## config.mk

```make
export PLATFORM = asap7
export DESIGN_NAME = rr_arbiter4
export DESIGN_NICKNAME = d
export VERILOG_FILES = /design/src/rtl/rr_arbiter4_pkg.sv /design/src/rtl/rr_arbiter4_encoder2to4.sv /design/src/rtl/rr_arbiter4.sv
export SDC_FILE = /design/constraint.sdc
export NUM_CORES = 1
export LEC_CHECK = 0
export ABC_AREA = 1
export ABC_CLOCK_PERIOD_IN_PS = 415
export BUFFER_PORTS_ARGS = -buffer_cell BUFx2_ASAP7_75t_R
export CORE_ASPECT_RATIO = 0.5
export CORE_MARGIN = 0.75
export CORE_UTILIZATION = 30
export CORNER = TC
export DETAILED_ROUTE_END_ITERATION = 12
export PLACE_DENSITY = 0.59
export SYNTH_ARGS = -nofsm -noshare
export SYNTH_HDL_FRONTEND = slang
export SYNTH_HIERARCHICAL = 1
export SYNTH_MINIMUM_KEEP_SIZE = 0
export SYNTH_SLANG_ARGS = --single-unit
```

## constraint.sdc

```tcl
# times in ps, capacitances in fF
create_clock -name clk -period 415 [get_ports clk]
set_input_delay 83 -clock clk [delete_from_list [all_inputs] [get_ports clk]]
set_output_delay 83 -clock clk [all_outputs]
set_load 1 [all_outputs]
```

## src/rtl/rr_arbiter4_pkg.sv

```systemverilog
// Shared types and helpers for the rr_arbiter4 round-robin arbiter.
package rr_arbiter4_pkg;

  typedef enum logic {
    IDLE  = 1'b0,
    GRANT = 1'b1
  } state_t;

  localparam int NUM_REQ = 4;

  // Rotate right by the pointer so bit 0 of the result is the highest-priority request.
  function automatic logic [NUM_REQ-1:0] rotate_by_ptr(input logic [NUM_REQ-1:0] v,
                                                       input logic [1:0]         ptr);
    logic [2*NUM_REQ-1:0] doubled;
    doubled = {v, v} >> ptr;
    return doubled[NUM_REQ-1:0];
  endfunction

endpackage

```

## src/rtl/rr_arbiter4_encoder2to4.sv

```systemverilog
// One-hot to binary encoder: turns the registered grant vector into its 2-bit index.
module encoder2to4 (
  input  logic [3:0] onehot,
  output logic [1:0] idx
);

  // All-zero input encodes to 0, matching the idle index.
  assign idx[0] = onehot[1] | onehot[3];
  assign idx[1] = onehot[2] | onehot[3];

endmodule

```

## src/rtl/rr_arbiter4.sv

```systemverilog
// Four-requester round-robin arbiter with registered one-hot grant and encoded index.
// Optional hold limit enabled by defining RR_ARBITER4_HOLD_LIMIT_EN.
module rr_arbiter4
  import rr_arbiter4_pkg::*;
#(
  parameter int MAX_HOLD = 8
) (
  input  logic         clk,
  input  logic         rst,
  input  logic [3:0]   req,
  output logic [3:0]   grant,
  output logic [1:0]   gidx,
  output logic         valid
);

  if (MAX_HOLD < 2 || MAX_HOLD > 256) begin : g_bad_max_hold
    $error("rr_arbiter4: MAX_HOLD must be in 2..256");
  end

  state_t                state_q, state_d;
  logic [NUM_REQ-1:0]    grant_d;
  logic [1:0]            ptr_q, ptr_d;

  logic [NUM_REQ-1:0]    cand;
  logic [NUM_REQ-1:0]    cand_rot;
  logic [1:0]            win_off;
  logic [1:0]            win_idx;
  logic                  win_found;
  logic                  owner_held;
  logic                  force_rotate;

`ifdef RR_ARBITER4_HOLD_LIMIT_EN
  localparam logic [7:0] HOLD_LAST = 8'(MAX_HOLD - 1);
  logic [7:0]            cnt_q, cnt_d;
`endif

  // The owner is excluded from the candidate set: it only loses the resource when it
  // drops its request or is forced out, and in both cases it must not win again.
  assign cand       = req & ~grant;
  assign owner_held = |(req & grant);
  assign win_found  = |cand;
  assign win_idx    = ptr_q + win_off;

  always_comb begin
    cand_rot = rotate_by_ptr(cand, ptr_q);
    win_off  = 2'd0;
    for (int i = NUM_REQ - 1; i >= 0; i--) begin
      if (cand_rot[i]) win_off = 2'(i);
    end
  end

`ifdef RR_ARBITER4_HOLD_LIMIT_EN
  assign force_rotate = (cnt_q == HOLD_LAST) && win_found;
`else
  assign force_rotate = 1'b0;
`endif

  always_comb begin
    // NOTE: every combinational output gets a default before the case so no latch is inferred.
    state_d = state_q;
    grant_d = grant;
    ptr_d   = ptr_q;
`ifdef RR_ARBITER4_HOLD_LIMIT_EN
    cnt_d   = cnt_q;
`endif
    unique case (state_q)
      IDLE: begin
        if (win_found) begin
          state_d = GRANT;
          grant_d = 4'b0001 << win_idx;
          ptr_d   = win_idx + 2'd1;
`ifdef RR_ARBITER4_HOLD_LIMIT_EN
          cnt_d   = 8'd0;
`endif
        end
      end
      GRANT: begin
        if (owner_held && !force_rotate) begin
`ifdef RR_ARBITER4_HOLD_LIMIT_EN
          if (cnt_q != HOLD_LAST) cnt_d = cnt_q + 8'd1;
`endif
        end else if (win_found) begin
          grant_d = 4'b0001 << win_idx;
          ptr_d   = win_idx + 2'd1;
`ifdef RR_ARBITER4_HOLD_LIMIT_EN
          cnt_d   = 8'd0;
`endif
        end else begin
          state_d = IDLE;
          grant_d = '0;
`ifdef RR_ARBITER4_HOLD_LIMIT_EN
          cnt_d   = 8'd0;
`endif
        end
      end
      default: begin
        state_d = IDLE;
        grant_d = '0;
      end
    endcase
  end

  // NOTE: state registers use non-blocking assignments so every flop samples pre-edge values.
  always_ff @(posedge clk) begin
    if (rst) begin
      state_q <= IDLE;
      grant   <= '0;
      ptr_q   <= 2'd0;
`ifdef RR_ARBITER4_HOLD_LIMIT_EN
      cnt_q   <= 8'd0;
`endif
    end else begin
      state_q <= state_d;
      grant   <= grant_d;
      ptr_q   <= ptr_d;
`ifdef RR_ARBITER4_HOLD_LIMIT_EN
      cnt_q   <= cnt_d;
`endif
    end
  end

  encoder2to4 u_enc (
    .onehot (grant),
    .idx    (gidx)
  );

  assign valid = |grant;

endmodule

```

==> results.md, run 1 <==
- Static leakage: 10.6 nW
- Critical path class: register to register
- Post-CTS Resized: 0
- Top cells by area, synth: AOI21x1 23%, DFFHQNx1 16%, NAND2x1 10%, NAND3x1 7.4%, OAI21x1 7.2%
- Hold-fix buffers, CTS: 0
- Worst Skew: 2.22 ps
- PortBufs: 12
- R2R depth: 11
- Sequential cell area: 2.04 sq um
- Final-report hold violation count: 0
- Share of layout cells above drive strength 1: between 30% and 40%
- Worst Hold Class: primary input to register
- Mapped Area: about 13 sq um
- Root Driver: BUFx2
- FF-to-FF End: ptr_q[1]
- Drt initial violations: 2
- Clk sinks: 7
- Post-synth top cells: 25 x AOI21x1, 15 x NAND2x1, 10 x INVx1
- CTS Buf Count: 3
- Crit-path slowest cell: DFFHQNx1
- Final ANT Viol Nets: 0
- Cell Chain, Critical Path: BUFx3, INVx5, AOI21x1, OAI21x1, NAND2x2, NAND2x2, NAND2x2, XOR2x1, NOR2x1, OAI21x1, AOI21x1
- Die Span Y: about 6 microns
- R2R Setup Slk: about 78 ps
- Post-DR wirelength/cell: 1.43 microns
- Peak VDD IR: 0.00289 V
- Post-synth ARST share: 0%
- Total GRT Usage: 4.58%
- First-pass GRT wire length: 380 microns
- Ys flop type: DFFHQNx1
- Crit path launch type: register
- Vias in the first global route: 886
- Share of the synthesized area in the top cell type: 22.6%
- Die X: 10.8 microns
- Number of synthesized register bits: 7
- Max-Cap Viols: 0
- WHS: 68.3 ps
- RSZ-0062 raised after global routing: no
- Fillers: approximately 210
- CP Data Required Time: roughly 450 ps
- Worst hold stages: 2
- Ant diodes: 0
- CP Capture Type: register
- Family with the most delay on the worst path: flip-flops
- Synth Area per Inst: between 0.1 and 0.15 sq um
- Syn-to-layout area delta: 12.8%
- Fin crit share: 81.3%
- Largest net degree at the start of global routing: 10
- Area leader, netlist: AOI21x1
- Worst Path Max Fanout: 9
- Average vias per placed instance: 6.05
- Clk buf depth: 2
- Routed length on M3: approximately 100 microns
- Multi-input logic area: 9.29 sq um
- Setup_tns: 0 ps
- DIE AREA: 66.2 sq um
- Gpl congestion: 0.510
- HP Start: rst
- Syn Nets: between 100 and 150
- Dpl hpwl: between 150 and 200 microns
- Core Area: ~40 sq um
- Worst slew margin: 69.6%
- First-pass detailed-route iteration total: 2
- Clk pin slew, worst setup/hold paths: between 15 and 20 ps
- M2 WL: 99 microns
- CTS tree: built
- Cells after Synth: 108
- Max-slew violation count: 0
- # setup viols final: 0
- I/O pin count: 13
- Worst Hold End: grant[3]
- # H-tree levels: 1
- Overall routed net length: ~220 microns
- Worst Tran Pin Value: 97.3 ps
- Crit path buffers/inverters: 2
- Row Count: 16
- M4 routed WL: ~9 microns
- Distinct cells, synth: 25
- Post-synthesis sequential area ratio: 15.8%
- Worst Path Arrival: 368 ps
- Worst-Skew Late Latency: 37 ps
- Count leader, synth: AOI21x1
- Starting Density: 32.4%
- Outcome: completed
- Synth warnings: 33
- Crit-path max cell delay: between 90 and 100 ps
- Layout Nets: about 130
- Post-route DRC: 0
- Global route total overflow: 0
- Crit path time final: between 300 and 400 ps
- CP most frequent cell: NAND2x2
- Vias: about 930
- RR Startpoint: ptr_q[0]
- Pwr Density: ~18000 nW/um^2
- Fmax: 2.96 GHz
- Post-CTS Setup Inserts: 0
-- metrics by stage --
step	cells	setup WS (ps)	utilization [%]	power [mW]	area (sq um)
final	154	77.7	36.5	0.261	14.6
after global routing	154	65.5	36.5	0.273	14.6
after CTS	154	78.6	36.5	0.262	14.6
after detailed placement	150	81.0	35.8	0.245	14.3
after global placement	150	83.7	35.8	0.245	14.3
after floorplan	108	123	-	0.227	12.9
-- logic make-up after synthesis --
kind of cell           count (synthesis)  share of synthesized area, %
XOR/XNOR                               2                          2.60
buffers and inverters                 22                          12.3
AND/OR/NAND/NOR                       40                          35.4
flip-flops                             7                          15.8
AO/OA/AOI/OAI                         37                          33.9
-- layout make-up --
type | instances | area share [%]
repair buffers | 14 | 7.21
multi-input cells | 79 | 63.8
well taps | 32 | 6.41
flip-flops and latches | 7 | 14.0
inverters | 18 | 6.61
clock buffers | 4 | 2.00
-- layer usage --
layer	vias to the layer above	global-route usage [%]	share of wire, %
M1	380	-	-
M2	501	10.7	45
M3	38	8.72	45
M4	12	1.01	4.1
M5	0	1.96	5.0
M6	0	0	0
M7	-	0	0
-- power breakdown --
part | switching, mW | internal [mW] | total [mW]
clock | 0.00744 | 0.00969 | 0.0171
combinational | 0.127 | 0.0712 | 0.198
sequential | 0.0131 | 0.0331 | 0.0462
total | 0.147 | 0.114 | 0.261
-- layout by cell type (no fill, tap or decap), drive strengths merged --
| cell | synthesis | routed |
|---|---|---|
| AOI211 | 1 | 1 |
| NOR2 | 8 | 8 |
| AOI21 | 25 | 25 |
| INV | 18 | 18 |
| NAND3 | 6 | 6 |
| XOR2 | 2 | 2 |
| OR4 | 1 | 1 |
| BUF | 4 | 18 |
| AO22 | 2 | 2 |
| DFFHQN | 7 | 7 |
| AO21 | 1 | 1 |
| NAND2 | 20 | 20 |
| AND2 | 2 | 2 |
| AND4 | 1 | 1 |
| NOR3 | 2 | 2 |
| OAI21 | 8 | 8 |
-- flip-flops by register name, indices dropped and copies added, names as in the netlist --
name / cells
ptr_q: 2
grant: 4
state_q: 1
-- worst max path at each step --
| stage | from | end | slack (ps) | cells after the start |
|---|---|---|---|---|
| after CTS | ptr_q[0] | ptr_q[1] | 79 | 11 |
| after global routing | ptr_q[0] | ptr_q[1] | 66 | 11 |
| after floorplan | ptr_q[0] | grant[2] | 123 | 11 |
| after detailed placement | ptr_q[0] | grant[2] | 81 | 11 |
| final | ptr_q[0] | ptr_q[1] | 78 | 11 |
| after global placement | ptr_q[0] | grant[2] | 84 | 11 |
(Power assumes the default switching activity.)
==> run 2: changes to the inputs <==
--- a/config.mk
+++ b/config.mk
@@ -5,15 +5,14 @@
 export SDC_FILE = /design/constraint.sdc
 export NUM_CORES = 1
 export LEC_CHECK = 0
-export ABC_AREA = 1
-export ABC_CLOCK_PERIOD_IN_PS = 415
+export ABC_AREA = 0
+export ABC_CLOCK_PERIOD_IN_PS = 340
 export BUFFER_PORTS_ARGS = -buffer_cell BUFx2_ASAP7_75t_R
-export CORE_ASPECT_RATIO = 0.5
 export CORE_MARGIN = 0.75
 export CORE_UTILIZATION = 30
 export CORNER = TC
 export DETAILED_ROUTE_END_ITERATION = 12
-export PLACE_DENSITY = 0.59
+export PLACE_DENSITY = 0.6
 export SYNTH_ARGS = -nofsm -noshare
 export SYNTH_HDL_FRONTEND = slang
 export SYNTH_HIERARCHICAL = 1
==> constraint.sdc (replaced) <==
# times in ps, capacitances in fF
create_clock -name clk -period 340 [get_ports clk]
set_input_delay 68 -clock clk [delete_from_list [all_inputs] [get_ports clk]]
set_output_delay 68 -clock clk [all_outputs]
set_load 1 [all_outputs]
==> run 2 against run 1 <==
Final cell count down 21%. Sequential share of layout area rose by 5.8 points. Combinational power down 46%. Via count fell by 20%. Synthesized cell count is 35% lower. Critical path type is now register to output port. Critical endpoint is now gidx[1].
==> results.md, run 2 <==
- Starting Density: a little under a third
- Setup_tns: 0 ps
- Layout Nets: 91
- Total GRT Usage: around 5.4%
- Tot Pwr: 182 uW
- RR Startpoint: grant[2]
- Share of the synthesized area in the top cell type: 24.9%
- Synth Area per Inst: 0.117 sq um
- Critical Path Start: grant[2]
- Hold-fix buffers, CTS: 0
- CTS tree: built
- Worst-Skew Late Latency: 37 ps
- Core Area: 26.6 sq um
- Global route total overflow: 0
- M4 Use GR: around 2.4%
- DIE AREA: 45.3 sq um
- Top cells by area, synth: DFFHQNx1 25%, AO32x1 9.9%, NAND2x1 7.5%, AND2x4 5.3%, OA21x2 5.0%
- Post-synth ARST share: 0%
- Worst slew margin: 78.4%
- Top Registers: grant x4, ptr_q x2, state_q x1
- Syn-to-layout area delta: 25.7%
- Post-route DRC: 0
- Max-slew violation count: 0
- Row Count: 19
- Fin crit share: 75.6%
- Inst Count DP: 118
- # setup viols final: 0
- Ys flop type: DFFHQNx1
- WHS: ~49 ps
- I/O pin count: 13
- Clk buf depth: 2
- Post-CTS Setup Inserts: 0
- Dpl hpwl: between 100 and 150 microns
- Max-Cap Viols: 0
- Worst Hold Class: primary input to register
- Post-synthesis sequential area ratio: between 20% and 30%
- R2R Setup Slk: 85 ps
- Clk sinks: 7
- Die Span Y: 6.73 microns
- Average vias per placed instance: approximately 6.1
- Biggest register: grant
- Ant diodes: 0
- Count leader, synth: INVx1
- Worst Path Arrival: 189 ps
- Cells after Synth: 70
- Post-DP Area: around 10 sq um
- Worst slack, placed: 71.4 ps
- Critical path class: register to output port
- Drt initial violations: 28
- CTS Buf Count: 3
- Post-CTS Resized: 0
- First-pass detailed-route iteration total: 2
- Distinct cells, synth: 25
- Syn Nets: 76
- Worst Path Max Fanout: 6
- Static leakage: about 7.9 nW
- First-pass GRT wire length: 300 microns
- Final ANT Viol Nets: 0
- Worst Skew: 1.81 ps
- Final-report hold violation count: 0
- Die X: 6.73 microns
- Vias: 742
- Peak VDD IR: 0.00510 V
- Fillers: between 100 and 150
- Gpl congestion: 0.464
- Most frequent cells in the layout: 16 x BUFx2, 9 x INVx1, 7 x NAND2x1, 7 x AO32x1, 7 x DFFHQNx1
- RSZ-0062 raised after global routing: no
- Final cell count without fillers: ~120
- Post-synth top cells: 9 x INVx1, 7 x AO32x1, 7 x DFFHQNx1, 7 x NAND2x1
- Worst Tran Pin Value: roughly 69 ps
- Root Driver: BUFx2
- Largest net degree at the start of global routing: 9
- Leading cell type in the layout, fill and taps excluded: BUFx2
- Crit path time final: 257 ps
- Crit path launch type: register
- GRT M3 Usage: approximately a tenth
- Critical path destination: gidx[1]
- PortBufs: 12
- Pwr Density: 17600 nW/um^2
- # H-tree levels: 1
- Fmax: 3.89 GHz
- Grt peak-use layer: M2
- Area leader, netlist: DFFHQNx1
- Final instance area: 10.3 sq um
- Outcome: completed
- CP Data Required Time: 272 ps
- M2 usage: 12.5%
- Clk pin slew, worst setup/hold paths: 15 ps
- CP Capture Type: output port
- Synth warnings: 33
- Vias in the first global route: a little under 700
- R2R depth: 6
- Number of synthesized register bits: 7
- Largest register FFs: 4
- Post-DR wirelength/cell: 1.48 microns
- Mapped Area: 8.21 sq um
- Overall routed net length: 181 microns
- FF-to-FF End: ptr_q[1]
- Fin util: 38.8%
- Worst setup margin: 82.9 ps
- Share of layout cells above drive strength 1: 44.0%
==> run 2: worst max-delay path: stages (launching register included) <==
cell	delay [ps]
DFFHQNx1	72
INVx1	30
OR2x2	30
BUFx2	19
==> run 2: worst min-delay path by stage <==
stage | depth (start not counted) | to | slack, ps | start
global placement | 2 | state_q | 79 | state_q
CTS | 2 | grant[3] | 49 | rst
finish | 2 | grant[3] | 49 | rst
detailed placement | 2 | state_q | 80 | state_q
floorplan | 2 | state_q | 75 | state_q
global route | 2 | grant[3] | 48 | rst
==> run 2: logic make-up (layout without fill, tap and decap cells) <==
family | after synthesis | after routing | synth area share (%)
flip-flops | 7 | 7 | 24.9
buffers and inverters | 11 | 25 | 6.75
AND/OR/NAND/NOR | 26 | 26 | 31.4
adder cells (fa/ha/maj) | 1 | 1 | 1.60
AO/OA/AOI/OAI | 25 | 25 | 35.3
==> run 2: final cells by class <==
cell class | count | area (sq um) | area share (%)
clock buffer | 4 | 0.292 | 2.82
inverter | 9 | 0.394 | 3.81
multi-input combinational | 52 | 5.61 | 54.4
sequential | 7 | 2.04 | 19.8
tap | 38 | 1.11 | 10.7
timing repair buffer | 12 | 0.875 | 8.47
==> run 2: per-layer routing <==
metal,routed length (microns),up-vias
M1,-,283
M2,71,386
M3,81,64
M4,23,9
M5,4,0
M6,0,0
M7,0,-
==> run 2: report_power, final <==
part | switching (mW) | leakage, nW | internal (mW)
combinational | 0.0479 | 6.01 | 0.0595
sequential | 0.0144 | 1.58 | 0.0386
clock | 0.00926 | 0.273 | 0.0118
==> run 3: changes to the inputs <==
--- a/config.mk
+++ b/config.mk
@@ -5,9 +5,10 @@
 export SDC_FILE = /design/constraint.sdc
 export NUM_CORES = 1
 export LEC_CHECK = 0
-export ABC_AREA = 0
-export ABC_CLOCK_PERIOD_IN_PS = 340
+export ABC_AREA = 1
+export ABC_CLOCK_PERIOD_IN_PS = 220
 export BUFFER_PORTS_ARGS = -buffer_cell BUFx2_ASAP7_75t_R
+export CORE_ASPECT_RATIO = 0.5
 export CORE_MARGIN = 0.75
 export CORE_UTILIZATION = 30
 export CORNER = TC
==> constraint.sdc (replaced) <==
# times in ps, capacitances in fF
create_clock -name clk -period 220 [get_ports clk]
set_input_delay 44 -clock clk [delete_from_list [all_inputs] [get_ports clk]]
set_output_delay 44 -clock clk [all_outputs]
set_load 1 [all_outputs]
==> run 3 against run 2 <==
The run now ends with setup timing unresolved. Combinational power grew to 5.1 times the previous value. Sequential share of layout area decreased by 9.1 points. Worst hold slack got worse by 20 ps. Critical path depth is 9 higher. Register-to-register slack got worse by 150 ps. Clock skew fell by 0.085 ps. Non-clock buffer count rose by 42. Via count rose by 47%. First-iteration DRC count down 96%. Count of clock-buffer cells in the layout unchanged. Clock power increased by 48%. Die area rose by 46%.
==> results.md, run 3 (synthesis results as in run 1) <==
- Outcome: complete, but fails checks
- Violated checks: setup timing
- CTS tree: built
- M2 WL: 117 microns
- Static leakage: 19.3 nW
- Fmax: around 3.5 GHz
- Total GRT Usage: 5.17%
- HP Start: rst
- Biggest register: grant
- Final cell count without fillers: 194
- DIE AREA: 66.2 sq um
- First-pass detailed-route iteration total: 2
- Inst Count DP: 180
- CP Data Required Time: 252 ps
- Gpl congestion: 0.513
- Most frequent cells in the layout: 36 x BUFx3, 25 x AOI21x1, 13 x NAND2x1, 13 x BUFx6f, 9 x BUFx2
- Final-report hold violation count: 0
- Worst Skew: around 1.7 ps
- Clk pin slew, worst setup/hold paths: 14 ps
- Worst Hold Class: primary input to register
- Vias: ~1100
- Max-slew violation count: 0
- Global route total overflow: 0
- First-pass GRT wire length: ~430 microns
- CP most frequent cell: AOI21x1
- Final instance area: 19.2 sq um
- Post-DR wirelength/cell: about 1.3 microns
- CTS Buf Count: 3
- Root Driver: BUFx2
- Drt initial violations: 1
- Share of layout cells above drive strength 1: 50.6%
- Die Span Y: 6.14 microns
- Crit-path slowest cell: DFFHQNx1
- Routed length on M3: 129 microns
- Core Area: 39.9 sq um
- Row Count: 16
- M4 routed WL: approximately 6 microns
- Worst slack, placed: -73.0 ps
- CP Capture Type: register
- # H-tree levels: 1
- # setup viols final: 10
- Tot Pwr: 657 uW
- Fillers: 211
- Peak VDD IR: 0.00698 V
- M4 Use GR: less than 1%
- Layout Nets: 169
- Critical path class: register to register
- Crit-path max cell delay: 52 ps
- Average vias per placed instance: between 5 and 6
- Worst Tran Pin Value: approximately 53 ps
- Die X: 10.8 microns
- GRT M3 Usage: 10.2%
- Cell Chain, Critical Path: BUFx6f, AOI21x1, INVx2, AOI21x1, INVx1, NAND2x1, OAI21x1, AOI21x1, BUFx3, NOR3x1, NAND2x1, AOI21x1
- Crit path time final: 284 ps
- Worst Path Max Fanout: 7
- Vias in the first global route: 1037
- Syn-to-layout area delta: 48.3%
- PortBufs: 12
- I/O pin count: 13
- Worst Path Arrival: roughly 320 ps
- Final ANT Viol Nets: 0
- Overall routed net length: between 200 and 300 microns
- Dpl hpwl: 213 microns
- WHS: between 20 and 30 ps
- Pwr Density: 34300 nW/um^2
- Largest net degree at the start of global routing: 8
- RSZ-0062 raised after global routing: yes
- Top Registers: grant x4, ptr_q x2, state_q x1
- Crit path launch type: register
- RR Startpoint: ptr_q[0]
- Leading cell type in the layout, fill and taps excluded: BUFx3
- Critical Path Start: ptr_q[0]
- Clk buf depth: 2
- Post-DP Area: 17.1 sq um
- Starting Density: 32.4%
- Fin crit share: 129%
- Max-Cap Viols: 0
- Worst setup margin: -64.2 ps
- Worst hold stages: 2
- Worst slew margin: 83.4%
- M2 usage: between 10 and 15%
- R2R Setup Slk: -64 ps
- Largest register FFs: 4
- Clk sinks: 7
- Post-route DRC: 0
- Grt peak-use layer: M2
- Ant diodes: 0
- Worst-Skew Late Latency: 37 ps
- R2R depth: 12
run 3: changes by cell type in the layout (fill, tap and decap cells not counted), sizes merged, moves of 5 or more:
cell,delta
INV,+9
AND2,-5
NAND3,+6
AOI21,+22
BUF,+42
OAI21,+8
AO32,-7
NAND2,+12
run 3: worst paths after layout:
path,to
worst max-delay path,grant[3]
worst min-delay path,state_q
worst max register to register,grant[3]
worst min register to register,state_q
run 3: critical path, delay by kind of cell (launching register included):
kind	cells	cell delay (ps)
compound gates	5	91
simple gates	3	60
buf+inv	4	73
flops	1	52
run 3: metal layers:
| layer | vias to the layer above | part of all wire [%] |
|---|---|---|
| M1 | 459 | - |
| M2 | 583 | 45 |
| M3 | 31 | 49 |
| M4 | 15 | 2.3 |
| M5 | 0 | 2.7 |
| M6 | 0 | 0 |
| M7 | - | 0 |
run 3: where the power goes:
part,internal (mW),switching [mW]
combinational,0.263,0.286
sequential,0.0625,0.0143
clock,0.0182,0.0131
total,0.344,0.313
run 3: repair_timing:
item | 4_1_cts | 5_1_grt
gates resized for setup | 18 | 11
pin swaps | 7 | 1
setup buffers | 7 | 4
hold endpoints to repair | 0 | 0
endpoints found under the setup margin | 12 | 14
hold buffers | 0 | 0
run 3: final cells by class:
| class | instances | area [sq um] | share of cell area, % |
|---|---|---|---|
| repair buffers | 54 | 5.41 | 28.2 |
| inverters | 18 | 1.06 | 5.56 |
| clock buffers | 4 | 0.292 | 1.52 |
| flip-flops and latches | 7 | 2.04 | 10.7 |
| multi-input cells | 79 | 9.42 | 49.2 |
| well taps | 32 | 0.933 | 4.87 |
run 3: per-stage QoR:
stage	util, %	TNS, ps
2_1_floorplan	-	-383
3_3_place_gp	42.8	-393
3_5_place_dp	42.8	-409
4_1_cts	46.6	-454
5_1_grt	48.0	-588
6_report	48.0	-478
